### config.mk
export PLATFORM = ihp-sg13g2
export DESIGN_NAME = dmac_engine
export DESIGN_NICKNAME = d
export VERILOG_FILES = /design/src/rtl/dmac_pkg.sv /design/src/rtl/dmac_slave_regs.sv /design/src/rtl/dmac_engine.sv
export SDC_FILE = /design/constraint.sdc
export NUM_CORES = 1
export LEC_CHECK = 0
export BUFFER_PORTS_ARGS = -buffer_cell sg13g2_buf_4
export CAP_MARGIN = 10
export CELL_PAD_IN_SITES_DETAIL_PLACEMENT = 0
export CELL_PAD_IN_SITES_GLOBAL_PLACEMENT = 2
export CORE_MARGIN = 24
export CORE_UTILIZATION = 28
export CTS_CLUSTER_SIZE = 5
export DETAILED_ROUTE_END_ITERATION = 16
export HOLD_SLACK_MARGIN = 0.03
export MAX_ROUTING_LAYER = Metal4
export PLACE_DENSITY_LB_ADDON = 0.1
export SLEW_MARGIN = 0
export SYNTH_ARGS = -nofsm -noshare
export SYNTH_HDL_FRONTEND = slang
export SYNTH_SLANG_ARGS = --single-unit
### constraint.sdc
create_clock -name clk -period 2 [get_ports clk]
set_clock_uncertainty 0.2 [all_clocks]
set_input_delay 0.6 -clock clk [delete_from_list [all_inputs] [get_ports clk]]
set_output_delay 0.6 -clock clk [all_outputs]
set_load 0.1 [all_outputs]
### src/rtl/dmac_pkg.sv
// Shared definitions for the single-channel DMA controller: register offsets,
// OPMODE/status bit positions and the master sequencer state encoding.
package dmac_pkg;

    localparam logic [2:0] REG_SRC        = 3'd0;
    localparam logic [2:0] REG_DST        = 3'd1;
    localparam logic [2:0] REG_SIZE       = 3'd2;
    localparam logic [2:0] REG_OPMODE     = 3'd3;
    localparam logic [2:0] REG_INT_STATUS = 3'd4;
    localparam logic [2:0] REG_INT_EN     = 3'd5;
    localparam logic [2:0] REG_STATUS     = 3'd6;

    localparam int OPMODE_START     = 0;
    localparam int OPMODE_FIXED_SRC = 1;
    localparam int INT_DONE_BIT     = 0;
    localparam int INT_EN_BIT       = 0;
    localparam int STATUS_BUSY_BIT  = 0;

    typedef enum logic [2:0] {
        IDLE       = 3'd0,
        WAIT_GRANT = 3'd1,
        READ       = 3'd2,
        CAPTURE    = 3'd3,
        WRITE      = 3'd4,
        DONE       = 3'd5
    } dmac_state_e;

endpackage

### src/rtl/dmac_slave_regs.sv
// Config register file for the DMA controller: SRC/DST/SIZE/OPMODE, interrupt
// status/enable, registered read data. Optional DMAC_FIXED_SRC_EN adds OPMODE bit1.
module dmac_slave_regs
    import dmac_pkg::*;
#(
    parameter int ADDR_W = 8,
    parameter int DATA_W = 32,
    parameter int CNT_W  = 8
) (
    input  logic              clk,
    input  logic              reset_n,
    input  logic              S_sel,
    input  logic              S_wr,
    input  logic [ADDR_W-1:0] S_address,
    input  logic [DATA_W-1:0] S_din,
    output logic [DATA_W-1:0] S_dout,
    input  logic              busy,
    input  logic              done_set,
    output logic [ADDR_W-1:0] src_reg,
    output logic [ADDR_W-1:0] dst_reg,
    output logic [CNT_W-1:0]  size_reg,
    output logic              start,
    output logic              start_fixed,
    output logic              interrupt
);

    logic [2:0]        reg_sel;
    logic              cfg_wr;
    logic              cfg_rd;
    logic              cfg_wr_idle;
    logic              done_flag;
    logic              int_en;
    logic              fixed_src_q;
    logic [DATA_W-1:0] rd_data;
    logic              unused_bits;

    assign reg_sel     = S_address[2:0];
    assign cfg_wr      = S_sel & S_wr;
    assign cfg_rd      = S_sel & ~S_wr;
    assign cfg_wr_idle = cfg_wr & ~busy;
    assign unused_bits = &{1'b0, S_address, S_din};

    // START is a decoded strobe, never stored, so it always reads back as 0
    assign start = cfg_wr_idle && (reg_sel == REG_OPMODE) && S_din[OPMODE_START];

`ifdef DMAC_FIXED_SRC_EN
    assign start_fixed = S_din[OPMODE_FIXED_SRC];

    always_ff @(posedge clk or negedge reset_n) begin
        if (!reset_n) begin
            fixed_src_q <= 1'b0;
        end else if (cfg_wr_idle && (reg_sel == REG_OPMODE)) begin
            fixed_src_q <= S_din[OPMODE_FIXED_SRC];
        end
    end
`else
    assign start_fixed = 1'b0;
    assign fixed_src_q = 1'b0;
`endif

    always_comb begin
        rd_data = '0;
        case (reg_sel)
            REG_SRC:        rd_data[ADDR_W-1:0]       = src_reg;
            REG_DST:        rd_data[ADDR_W-1:0]       = dst_reg;
            REG_SIZE:       rd_data[CNT_W-1:0]        = size_reg;
            REG_OPMODE:     rd_data[OPMODE_FIXED_SRC] = fixed_src_q;
            REG_INT_STATUS: rd_data[INT_DONE_BIT]     = done_flag;
            REG_INT_EN:     rd_data[INT_EN_BIT]       = int_en;
            REG_STATUS:     rd_data[STATUS_BUSY_BIT]  = busy;
            default:        rd_data = '0;
        endcase
    end

    always_ff @(posedge clk or negedge reset_n) begin
        if (!reset_n) begin
            src_reg   <= '0;
            dst_reg   <= '0;
            size_reg  <= '0;
            int_en    <= 1'b0;
            done_flag <= 1'b0;
            S_dout    <= '0;
        end else begin
            if (cfg_wr_idle) begin
                case (reg_sel)
                    REG_SRC:  src_reg  <= S_din[ADDR_W-1:0];
                    REG_DST:  dst_reg  <= S_din[ADDR_W-1:0];
                    REG_SIZE: size_reg <= S_din[CNT_W-1:0];
                    default:  ;
                endcase
            end
            if (cfg_wr && (reg_sel == REG_INT_EN)) begin
                int_en <= S_din[INT_EN_BIT];
            end
            // completion has priority over a simultaneous write-1-to-clear
            if (done_set) begin
                done_flag <= 1'b1;
            end else if (cfg_wr && (reg_sel == REG_INT_STATUS) && S_din[INT_DONE_BIT]) begin
                done_flag <= 1'b0;
            end
            if (cfg_rd) begin
                S_dout <= rd_data;
            end
        end
    end

    assign interrupt = done_flag & int_en;

endmodule

### src/rtl/dmac_engine.sv
// Single-channel DMA controller top: config slave (dmac_slave_regs) plus the bus
// master sequencer. Optional feature macro: DMAC_FIXED_SRC_EN (non-incrementing source).
//
// state      | meaning
// IDLE       | no transfer, bus outputs quiet
// WAIT_GRANT | requesting the bus, waiting for M_grant
// READ       | read address src_cur on the bus
// CAPTURE    | read data returns, latched into data_reg
// WRITE      | write data_reg to dst_cur, advance working regs
// DONE       | bus released, done_flag set on the way back to IDLE
module dmac_engine
    import dmac_pkg::*;
#(
    parameter int ADDR_W = 8,
    parameter int DATA_W = 32,
    parameter int CNT_W  = 8
) (
    input  logic              clk,
    input  logic              reset_n,
    input  logic              S_sel,
    input  logic              S_wr,
    input  logic [ADDR_W-1:0] S_address,
    input  logic [DATA_W-1:0] S_din,
    output logic [DATA_W-1:0] S_dout,
    output logic              M_req,
    input  logic              M_grant,
    output logic              M_wr,
    output logic [ADDR_W-1:0] M_address,
    output logic [DATA_W-1:0] M_dout,
    input  logic [DATA_W-1:0] M_din,
    output logic              interrupt
);

    dmac_state_e       state;
    dmac_state_e       next_state;
    logic [ADDR_W-1:0] src_reg;
    logic [ADDR_W-1:0] dst_reg;
    logic [CNT_W-1:0]  size_reg;
    logic              start;
    logic              start_fixed;
    logic              busy;
    logic              done_set;
    logic [ADDR_W-1:0] src_cur;
    logic [ADDR_W-1:0] dst_cur;
    logic [CNT_W-1:0]  cnt;
    logic [DATA_W-1:0] data_reg;
    logic              fixed_cur;

    assign busy     = (state != IDLE);
    assign done_set = (state == DONE);

    dmac_slave_regs #(
        .ADDR_W (ADDR_W),
        .DATA_W (DATA_W),
        .CNT_W  (CNT_W)
    ) u_regs (
        .clk         (clk),
        .reset_n     (reset_n),
        .S_sel       (S_sel),
        .S_wr        (S_wr),
        .S_address   (S_address),
        .S_din       (S_din),
        .S_dout      (S_dout),
        .busy        (busy),
        .done_set    (done_set),
        .src_reg     (src_reg),
        .dst_reg     (dst_reg),
        .size_reg    (size_reg),
        .start       (start),
        .start_fixed (start_fixed),
        .interrupt   (interrupt)
    );

    always_ff @(posedge clk or negedge reset_n) begin
        if (!reset_n) begin
            state <= IDLE;
        end else begin
            state <= next_state;
        end
    end

    // losing the grant mid-word drops back to WAIT_GRANT and replays the word from READ
    always_comb begin
        next_state = state;
        M_req      = 1'b0;
        M_wr       = 1'b0;
        M_address  = '0;
        M_dout     = '0;
        case (state)
            IDLE: begin
                if (start) begin
                    next_state = (size_reg == '0) ? DONE : WAIT_GRANT;
                end
            end
            WAIT_GRANT: begin
                M_req = 1'b1;
                if (M_grant) begin
                    next_state = READ;
                end
            end
            READ: begin
                M_req      = 1'b1;
                M_address  = src_cur;
                next_state = M_grant ? CAPTURE : WAIT_GRANT;
            end
            CAPTURE: begin
                M_req      = 1'b1;
                M_address  = src_cur;
                next_state = M_grant ? WRITE : WAIT_GRANT;
            end
            WRITE: begin
                M_req     = 1'b1;
                M_wr      = 1'b1;
                M_address = dst_cur;
                M_dout    = data_reg;
                if (!M_grant) begin
                    next_state = WAIT_GRANT;
                end else if (cnt == CNT_W'(1)) begin
                    next_state = DONE;
                end else begin
                    next_state = READ;
                end
            end
            DONE: begin
                next_state = IDLE;
            end
            default: begin
                next_state = IDLE;
            end
        endcase
    end

    always_ff @(posedge clk or negedge reset_n) begin
        if (!reset_n) begin
            src_cur   <= '0;
            dst_cur   <= '0;
            cnt       <= '0;
            data_reg  <= '0;
            fixed_cur <= 1'b0;
        end else begin
            if ((state == IDLE) && start) begin
                src_cur   <= src_reg;
                dst_cur   <= dst_reg;
                cnt       <= size_reg;
                fixed_cur <= start_fixed;
            end
            if ((state == CAPTURE) && M_grant) begin
                data_reg <= M_din;
            end
            if ((state == WRITE) && M_grant) begin
                if (!fixed_cur) begin
                    src_cur <= src_cur + ADDR_W'(1);
                end
                dst_cur <= dst_cur + ADDR_W'(1);
                cnt     <= cnt - CNT_W'(1);
            end
        end
    end

endmodule

======== After elaboration in Yosys (flattened, before gate mapping) ========
Cells that the tools add are included.
word-level totals
  register bits ........................... 93
  input bits .............................. 77
  output and inout port bits .............. 75
  word-level logic and storage cells ...... 77
operators by class
  add/sub/neg operators ................... 3
  eq/ne operators ......................... 14
  mux-type cells .......................... 23
  bitwise logic cells ..................... 6
  reduce and logical (&&, ||, !) cells .... 20
operator list
  kind                 count
  $mux 8               6
  $mux 32              1
  $mux 3               6
  $pmux 6 s3           1
  $add 8x1->8 const B  2
  $pmux 8 s2           1
  $eq 3x3->1 const B   5
  $pmux 3 s5           1
  $eq 3x2->1 const B   4
  $eq 8x1->1 const B   1
  $logic_and 1x1->1    8
  $logic_not 8->1      1
  $reduce_and 2->1     4
  $sub 8x1->8 const B  1
  $eq 3x1->1 const B   2
  $logic_not 3->1      2
  $pmux 1 s6           1
  $and 1x1->1          4
  $mux 1               4
  $ne 2x2->1 const B   2
  $reduce_bool 2->1    2
  $reduce_or 4->1      1
  $pmux 1 s3           1
  $reduce_bool 3->1    1
  3 further kinds      4

======== Longest topological paths before layout ========
Gate-level depths: netlist of run 1.
  word-level depth ........................ 8
  mapped depth ............................ 8
  gate-level depth less buffers ........... 4

======== By module ========
From an unflattened synthesis of run 1, not the netlist that was laid out.
unflattened totals
  cell total of the unflattened synthesis .. 480
  area total of the unflattened synthesis .. 8963.9 µm²
modules (own cells, without submodules)
  module           times used  cells an instance  area each (µm²)  seq. area each (µm²)
  dmac_engine      1           335                5965.0           2939.3
  dmac_slave_regs  1           145                2998.9           1665.6

======== Least setup slack after synthesis of run 1 ========
Ideal clock, no wire load.
  kind .................................... reg-to-output
  start ................................... register state[1]
  end ..................................... output port M_dout[22]
  arrival ................................. 1.530 ns
  data required time ...................... 1.200 ns
  setup slack ............................. -0.330 ns
  stages on the path, launching flop included .. 8
  buffers on the path ..................... 4
  path through ............................ dfrbpq_1 -> buf_16 -> or2_1 -> buf_8 -> nor2_1 -> buf_1 -> buf_1 -> and2_1
between the ends
  longest elaborated chain between the ends .. 2
ends and longest elaborated chain
  what                      RTL line           text
  start: declaration        dmac_engine.sv:34  dmac_state_e state;
  start signal: assignment  dmac_engine.sv:78  state <= next_state;
  $eq 3x3->1                dmac_engine.sv:89  case (state)
  $mux 32                   dmac_engine.sv:89
  end: declaration          dmac_engine.sv:29  output logic [DATA_W-1:0] M_dout,
No other way between the ends.

======== Final worst setup path of run 1 ========
  start ................................... register state[0]
  end ..................................... output port M_dout[22]
The elaborated chain is that of the path after synthesis.

==> results of run 1 <==
[power groups by stage]
stage                     clock network, µW  logic (µW)  registers (µW)
final                                  1780        2240            3960
after global routing                   1900        2410            4050
after CTS                              1820        2190            3970
after detailed placement                  0        2060            3990
after global placement                    0        2060            3980
after floorplan                           0        1540            3910
[area by class of cell]
class	instances	area, µm²
clock buffer	17	749
clock inverter	3	16.3
fill	1915	19100
inverter	16	90.7
multi-input combinational	306	3560
sequential	93	4560
tie	24	174
timing repair buffer	168	2500
[cells by family (layout without fill, tap and decap cells)]
| group | Yosys count | in the layout | synth area share (%) |
|---|---|---|---|
| XOR/XNOR | 2 | 2 | 0.331 |
| flip-flops | 93 | 93 | 51.9 |
| buffers and inverters | 76 | 204 | 7.71 |
| multiplexers | 67 | 67 | 14.1 |
| other | 1 | 24 | 0.0827 |
| AND/OR/NAND/NOR | 171 | 171 | 18.0 |
| AO/OA/AOI/OAI | 66 | 66 | 7.81 |
[repair_timing]
| action | in CTS | in global routing |
|---|---|---|
| pin swaps | 2 | 10 |
| setup buffers | 4 | 4 |
| setup endpoints to repair | 35 | 37 |
| resized for setup | 42 | 18 |
[placed cells by master (no fill, tap or decap), types with 4 or more instances in the layout]
| master | count |
|---|---|
| a21oi_1 | 13 |
| inv_1 | 17 |
| and2_2 | 9 |
| nand3_1 | 7 |
| nor2b_1 | 4 |
| nor2_1 | 22 |
| dfrbpq_1 | 91 |
| buf_2 | 10 |
| nor2_2 | 4 |
| a22oi_1 | 12 |
| buf_1 | 45 |
| buf_16 | 17 |
| buf_4 | 67 |
| nor4_1 | 13 |
| or2_1 | 6 |
| and3_1 | 5 |
| nand2_1 | 33 |
| tielo | 24 |
| buf_8 | 46 |
| mux2_1 | 66 |
| a221oi_1 | 11 |
| nand4_1 | 6 |
| and2_1 | 28 |
| nor3_1 | 18 |
| o21ai_1 | 29 |
[worst max-delay path, delay by kind of cell (launching register included)]
family / cells / cell delay [ps]
buf+inv: 3 / 290
flops: 1 / 200
simple gates: 3 / 350
[stage by stage]
step / TNS (ps) / instance area, µm² / utilization [%] / setup WS (ps) / total power, µW
after global placement: 0 / 10300 / 33.7 / 106 / 6040
after floorplan: -6.93 / 8970 / - / -3.46 / 5440
after detailed placement: 0 / 10300 / 33.7 / 91.7 / 6050
after CTS: 0 / 11500 / 37.3 / 1.21 / 7990
after global routing: -57.4 / 11600 / 37.9 / -34.5 / 8350
final: 0 / 11600 / 37.9 / 66.2 / 7990
[per-layer routing]
metal / track usage [%] / up-vias / wire length (µm)
Metal3: 9.93 / 25 / 10400
Metal1: - / 1997 / -
Metal5: - / - / 0
Metal4: 0 / 0 / 127
Metal2: 12.8 / 1813 / 10600
[worst max-delay path by stage]
stage | endpoint | slack [ps] | cells past startpoint
4_1_cts | M_address[4] | 1 | 6
3_5_place_dp | dst_cur[5] | 90 | 8
3_3_place_gp | dst_cur[2] | 110 | 8
2_1_floorplan | M_address[1] | -3 | 4
6_report | M_dout[22] | 70 | 6
5_1_grt | M_address[4] | -30 | 6
==> results_dict.tcl, run 1 <==
set metrics [dict create \
    status "complete, but fails checks" \
    failed_checks "fanout limit" \
    avgSynthCellArea_um2 18.4 \
    setup.worst_path.class "reg -> out" \
    hold_slack_ps 90.7 \
    port-buffer-count 98 \
    ios 152 \
    setup-violations-final 0 \
    die_height_um 225 \
    dieArea_um2 50600 \
    grt_use_total_pct 7.77 \
    holdPathEnd "u_regs.S_dout[1]" \
    clockRootBuffer "buf_8" \
    p_int_uw 5710 \
    layout.nets 703 \
    synth_seq_cells 93 \
    yosysTopAreaCell "dfrbpq_1" \
    clk_pin_slew_ps 30 \
    synth_area_leaders "dfrbpq_1 (52%), mux2_1 (14%), and2_1 (3.8%)" \
    pwr-share-clk_pct 22.3 \
    dpl.hpwl_um 16800 \
    clk_path_buf_depth 2 \
    min_period_ps 1930 \
    worstPathRequired_ps 1200 \
    maxCapViolCount 0 \
    r2r-start "state[1]" \
    synth_common_cells "dfrbpq_1 (93), mux2_1 (66), and2_1 (37), buf_1 (37), nand2_1 (33)" \
    synth_top_area_share_pct 51.9 \
    power_frac_comb_pct 28.1 \
    cts_tree "done" \
    cp_max_fo 7 \
    drt_iter0_markers 157 \
    max_freq_mhz 517 \
    nWellTaps 0 \
    drive_above_1_share_pct 26.0 \
    clock_latency_ps 300 \
    cts_max_level 4 \
    worstMarginPinSlew_ps 396 \
    dp.cells 599 \
    hold_viol_final 0 \
    antenna_found_initial 0 \
    grt_max_degree 17 \
    worst_hold_path_type "reg -> reg" \
    rsz0062_at_grt "yes" \
    fin_cells 627 \
    start_util_pct 28.6 \
    syn2layout_area_growth_pct 32.8 \
    vdd_drop_max_mv 6.00 \
    core-area_um2 30700 \
    reg2reg_setup_slack_ps 330 \
    grt_pass1_wl_um 31300 \
    num_vias 3835 \
    cts_made_buffers 17 \
    yosysWarnings 1 \
    startpoint_type "flip-flop" \
    final.period_utilization_pct 96.7 \
    cts_num_sinks 93 \
    min-delay-start "u_regs.S_dout[1]" \
    r2r-end "u_regs.src_reg[6]" \
    largest_reg_flops 32 \
    grt-ovfl-total 0 \
    drv_slew 0 \
    slew-limit-headroom_pct 84.2 \
    postRouteAntennaNets 0 \
    synth.most_common_cell "dfrbpq_1" \
    p_switching_uw 2280 \
    pwr-share-seq_pct 49.6 \
    drc 0 \
    worstPathArrival_ps 1130 \
    syn_inst 476 \
    crit_path_end_kind "output port" \
    synth_cell_type_count 35 \
    insertedDiodeCount 0 \
    viasPerCell 6.12 \
    cts_hold_buf 0 \
    worstPathCellList "or2_1, nor2_2, buf_8, buf_8, and2_2, buf_16" \
    powerDensity_nw_per_um2 686 \
    rr_worst_depth 7 \
    gp_congestion 0.683 \
    netlist_area_um2 8770 \
    die_w_um 225 \
    ys_seq_area_share_pct 51.9 \
    whs_path_depth 2 \
    route.final.wire_length_um 21100 \
    crit_top_cell "buf_8" \
    switching_share_pct 28.5 \
    grt_pass1_vias 4312 \
    p_leak_uw 1.29 \
    drt_first_pass_iters 4 \
    drv_fanout 1 \
    wl_per_cell_um 33.6 \
    cp_slowest_cell "dfrbpq_2" \
    synth-main-ff-cell "dfrbpq_1" \
    rows 46 \
    startpoint "state[0]" \
    critPathMaxStageDelay_ps 200 \
]
(Power assumes the default switching activity.)
==> run 2, diff against run 1 <==
Settings changed: SETUP_SLACK_MARGIN from default to 0.5.
==> results_dict.tcl, run 2 (synthesis results as in run 1) <==
set metrics [dict create \
    status "complete, but fails checks" \
    failed_checks "fanout limit" \
    viasPerCell 5.96 \
    postRouteAntennaNets 0 \
    clockRootBuffer "buf_8" \
    p_leak_uw 1.23 \
    grt_max_degree 17 \
    setup_tns_ps 0 \
    die_w_um 225 \
    syn2layout_area_growth_pct 49.3 \
    route.final.wire_length_um 22200 \
    grt_use_total_pct 8.15 \
    cts_made_buffers 17 \
    dpl_cell_area_um2 10500 \
    antenna_found_initial 0 \
    fin_util_pct 42.6 \
    hold_viol_final 0 \
    min_period_ps 1970 \
    clk_pin_slew_ps 30 \
    grt_pass1_vias 4479 \
    powerDensity_nw_per_um2 640 \
    worstMarginPinSlew_ps 406 \
    r2r-start "state[0]" \
    cp_max_fo 8 \
    max_freq_mhz 508 \
    drt_iter0_markers 154 \
    design_area_um2 13100 \
    worst_hold_path_type "reg -> reg" \
    cts_hold_buf 0 \
    cts_num_sinks 93 \
    port-buffer-count 98 \
    final_cell_mix "dfrbpq_1 (87), mux2_1 (66), buf_1 (62)" \
    ios 152 \
    setup.worst_path.class "reg -> out" \
    cts_max_level 4 \
    setup-violations-final 0 \
    cts_tree "done" \
    clk_path_buf_depth 2 \
    rsz0062_at_grt "yes" \
    nWellTaps 0 \
    die_height_um 225 \
    drv_fanout 1 \
    insertedDiodeCount 0 \
    clock_latency_ps 300 \
    grt_pass1_wl_um 33100 \
    dpl.hpwl_um 17100 \
    power_uw 8380 \
    layout_commonest_cell "dfrbpq_1" \
    setup_ws_ps 32.6 \
    drc 0 \
    final.period_utilization_pct 98.4 \
    worstPathRequired_ps 1200 \
    drt_first_pass_iters 4 \
    drv_slew 0 \
    wl_per_cell_um 33.5 \
    largest_reg_flops 32 \
    core-area_um2 30700 \
    startpoint "state[0]" \
    rows 46 \
    maxCapViolCount 0 \
    worstPathArrival_ps 1170 \
    crit_path_end_kind "output port" \
    startpoint_type "flip-flop" \
    drive_above_1_share_pct 36.7 \
    dieArea_um2 50600 \
    slew-limit-headroom_pct 83.8 \
    vdd_drop_max_mv 13.6 \
    fillers 1845 \
    layout.nets 726 \
    place_ws_ps 38.7 \
    num_vias 3946 \
    grt-ovfl-total 0 \
    min-delay-start "cnt[6]" \
    gp_congestion 0.689 \
    start_util_pct 28.6 \
]
run 2: cell count changes in the layout (fill, tap and decap cells not counted), moves of 7 or more:
cell | before | now
and2_2 | 9 | 32
nand2_1 | 33 | 25
nand2_2 | 1 | 9
nor3_1 | 18 | 11
nor2_1 | 22 | 12
and2_1 | 28 | 5
nor3_2 | 0 | 7
buf_4 | 67 | 48
buf_8 | 46 | 55
buf_1 | 45 | 62
nor2_2 | 4 | 14
buf_16 | 17 | 42
run 2: critical path, cell delays in order, from the launching register on:
cell	delay [ps]
dfrbpq_2	180
or2_1	120
nor2_2	140
buf_8	130
buf_16	80
and2_2	120
buf_16	90
run 2: what timing repair did:
item | CTS | global route
endpoints found under the hold margin | 0 | 0
setup buffers | 19 | 11
endpoints found under the setup margin | 86 | 109
resized for setup | 115 | 44
pin swaps | 22 | 22
run 2: final timing paths:
path                           endpoint  slack [ps]  cells past startpoint
min in group asynchronous  data_reg[20]         310                      1
hold reg to reg                  cnt[6]         100                      2
setup / recovery             M_dout[24]          30                      6
hold / removal                   cnt[6]         100                      2
setup reg to reg             dst_cur[2]         470                      7
max in group asynchronous        cnt[5]         790                      3
run 2: power by group:
part           internal, µW  switching, µW
registers              3570            417
logic                  1190           1330
clock network          1270            597
run 2: stage by stage:
stage / instances / hold slack, ps
finish: 662 / 99.7
global route: 662 / 125
CTS: 651 / 90.1
detailed placement: 600 / 85.8
global placement: 600 / 79.0
floorplan: 499 / 70.2
run 2: cell type report:
| type | instances | area, µm² | share of cell area (%) |
|---|---|---|---|
| Tie cell | 24 | 174 | 1.33 |
| Clock buffer | 29 | 836 | 6.39 |
| Clock inverter | 3 | 16.3 | 0.125 |
| Sequential cell | 93 | 4570 | 34.9 |
| Timing Repair Buffer | 191 | 3630 | 27.7 |
| Multi-Input combinational cell | 306 | 3770 | 28.8 |
| Inverter | 16 | 99.8 | 0.762 |
run 2: per-layer routing:
layer / GRT usage, % / routed length (µm) / up-vias / part of all wire (%)
Metal1: - / - / 2061 / -
Metal2: 13.2 / 10700 / 1825 / 48
Metal3: 10.6 / 11000 / 60 / 50
Metal4: 0.0172 / 484 / 0 / 2.2
Metal5: - / 0 / - / 0
==> run 3, diff against run 2 <==
Settings changed: ABC_AREA from default to 1, CORE_MARGIN 24 to default.
==> results_dict.tcl, run 3 <==
set metrics [dict create \
    die_w_um 212 \
    synth_top_area_share_pct 52.0 \
    syn2layout_area_growth_pct 46.6 \
    final_cell_mix "dfrbpq_1 (90), buf_8 (67), nand2_1 (66), buf_1 (66), o21ai_1 (61)" \
    critPathMaxStageDelay_ps 180 \
    grt_pass1_wl_um 31400 \
    syn_inst 541 \
    core-area_um2 30600 \
    power_frac_comb_pct 30.8 \
    p_switching_uw 2370 \
    clk_path_buf_depth 2 \
    path_buf_inv 2 \
    synth_area_leaders "dfrbpq_1 (52%), nand2_1 (7.3%), mux2_1 (6.6%)" \
    gp_congestion 0.610 \
    die_height_um 212 \
    switching_share_pct 27.9 \
    failed_checks "fanout limit" \
    num_vias 4107 \
    vdd_drop_max_mv 7.41 \
    route.final.wire_length_um 20900 \
    start_util_pct 28.6 \
    insertedDiodeCount 0 \
    grt-ovfl-total 0 \
    ios 152 \
    layout_commonest_cell "dfrbpq_1" \
    setup_ws_ps 102 \
    clockRootBuffer "buf_8" \
    pwr-share-clk_pct 22.1 \
    cts_hold_buf 0 \
    avgSynthCellArea_um2 16.2 \
    drv_slew 0 \
    ys_seq_area_share_pct 52.0 \
    synth_cell_type_count 29 \
    postRouteAntennaNets 0 \
    drt_first_pass_iters 4 \
    p_int_uw 6130 \
    grt_pass1_vias 4433 \
    clock_latency_ps 310 \
    max_freq_mhz 527 \
    cts_made_buffers 17 \
    setup-violations-final 0 \
    synth-main-ff-cell "dfrbpq_1" \
    p_leak_uw 1.23 \
    drc 0 \
    design_area_um2 12800 \
    rsz0062_at_grt "yes" \
    antenna_found_initial 0 \
    worstPathRequired_ps 1200 \
    worst_hold_path_type "reg -> reg" \
    layout.nets 806 \
    synth_common_cells "dfrbpq_1 (93), nand2_1 (88), o21ai_1 (61)" \
    worstPathArrival_ps 1100 \
    cts_tree "done" \
    drv_fanout 1 \
    setup_tns_ps 0 \
    nWellTaps 0 \
    rows 46 \
    drive_above_1_share_pct 34.9 \
    powerDensity_nw_per_um2 662 \
    status "complete, but fails checks" \
    worstMarginPinSlew_ps 235 \
    cp_slowest_cell "dfrbpq_2" \
    startpoint_type "flip-flop" \
    pwr-share-seq_pct 47.1 \
    grt_use_total_pct 8.67 \
    dpl_cell_area_um2 10400 \
    min_period_ps 1900 \
    place_ws_ps 147 \
    power_uw 8500 \
    largest_reg_flops 32 \
    hold_viol_final 0 \
    dpl.hpwl_um 16500 \
    cp_max_fo 7 \
    cts_num_sinks 93 \
    clk_pin_slew_ps 30 \
    final.period_utilization_pct 94.9 \
    viasPerCell 5.54 \
    worstPathCellList "nor2_2, nand2_2, buf_8, o21ai_1, buf_8" \
    yosysTopAreaCell "dfrbpq_1" \
    yosysWarnings 1 \
    drt_iter0_markers 173 \
    crit_top_cell "buf_8" \
    synth.most_common_cell "dfrbpq_1" \
    cts_max_level 4 \
    netlist_area_um2 8760 \
    synth_seq_cells 93 \
    slew-limit-headroom_pct 90.6 \
    grt_max_degree 17 \
    cpLargestDelayFamily "buffers and inverters" \
    dieArea_um2 44900 \
    wl_per_cell_um 28.2 \
    setup.worst_path.class "reg -> out" \
    maxCapViolCount 0 \
    port-buffer-count 98 \
    crit_path_end_kind "output port" \
]
-- run 3: metal layers --
metal / global-route usage (%) / routed length (µm)
Metal5: - / 0
Metal4: 0 / 104
Metal3: 10.5 / 9560
Metal2: 15.0 / 11200
-- run 3: worst paths after layout --
kind / start / end / slack, ps / depth (start not counted)
max reg2reg: state[0] / cnt[7] / 480 / 13
min reg2reg: dst_cur[7] / dst_cur[7] / 90 / 2
min in group asynchronous: reset_n / dst_cur[7] / 330 / 1
max: state[0] / M_address[4] / 100 / 5
max in group asynchronous: reset_n / u_regs.src_reg[7] / 850 / 3
min: dst_cur[7] / dst_cur[7] / 90 / 2
-- run 3: what timing repair did --
| action | CTS | global route |
|---|---|---|
| setup buffers | 13 | 23 |
| resized for setup | 97 | 79 |
| setup endpoints to repair | 58 | 115 |
| gates cloned | 0 | 0 |
| pin swaps | 7 | 21 |
-- run 3: cell type report --
type / count / area, µm²
fillers: 1872 / 17800
flip-flops and latches: 93 / 4560
multi-input cells: 347 / 3650
repair buffers: 194 / 3260
clock buffers: 29 / 836
inverters: 52 / 345
tie cells: 24 / 174
clock inverters: 3 / 16.3
-- run 3: cell families (layout without fill, tap and decap cells) --
kind of cell           count (synthesis)  after routing  synth area share (%)
AOI/OAI and AO/OA                    101            101                  11.0
buffers and inverters                100            278                  9.65
DFF                                   93             93                  52.0
muxes                                 32             32                  6.63
other                                  1             24                0.0828
and+or+nand+nor                      214            214                  20.7
-- run 3: power by group through the flow --
stage	Clock, µW	Sequential [µW]	Combinational (µW)
2_1_floorplan	0	3940	1620
3_3_place_gp	0	4030	2150
3_5_place_dp	0	4030	2150
4_1_cts	1920	4010	2460
5_1_grt	2000	4080	2800
6_report	1880	4000	2620
-- run 3: worst register-to-register path: stages (launching register included) --
cell      delay (ps)
dfrbpq_2         180
nor2_2            60
nand2_2          110
buf_8            140
buf_8             80
nor2_2            70
buf_1             80
buf_2             70
buf_8             90
nand2_2           50
nor2_2            90
nand2_1           60
nand2_1           50
a21oi_2           50
-- run 3: per-stage QoR --
stage          utilization, %  hold slack (ps)  cells
6_report                 41.9             92.7    742
4_1_cts                  39.4             97.3    719
2_1_floorplan               -             70.7    564
5_1_grt                  41.9              111    742
3_3_place_gp             34.1             83.9    674
3_5_place_dp             34.1             86.5    674
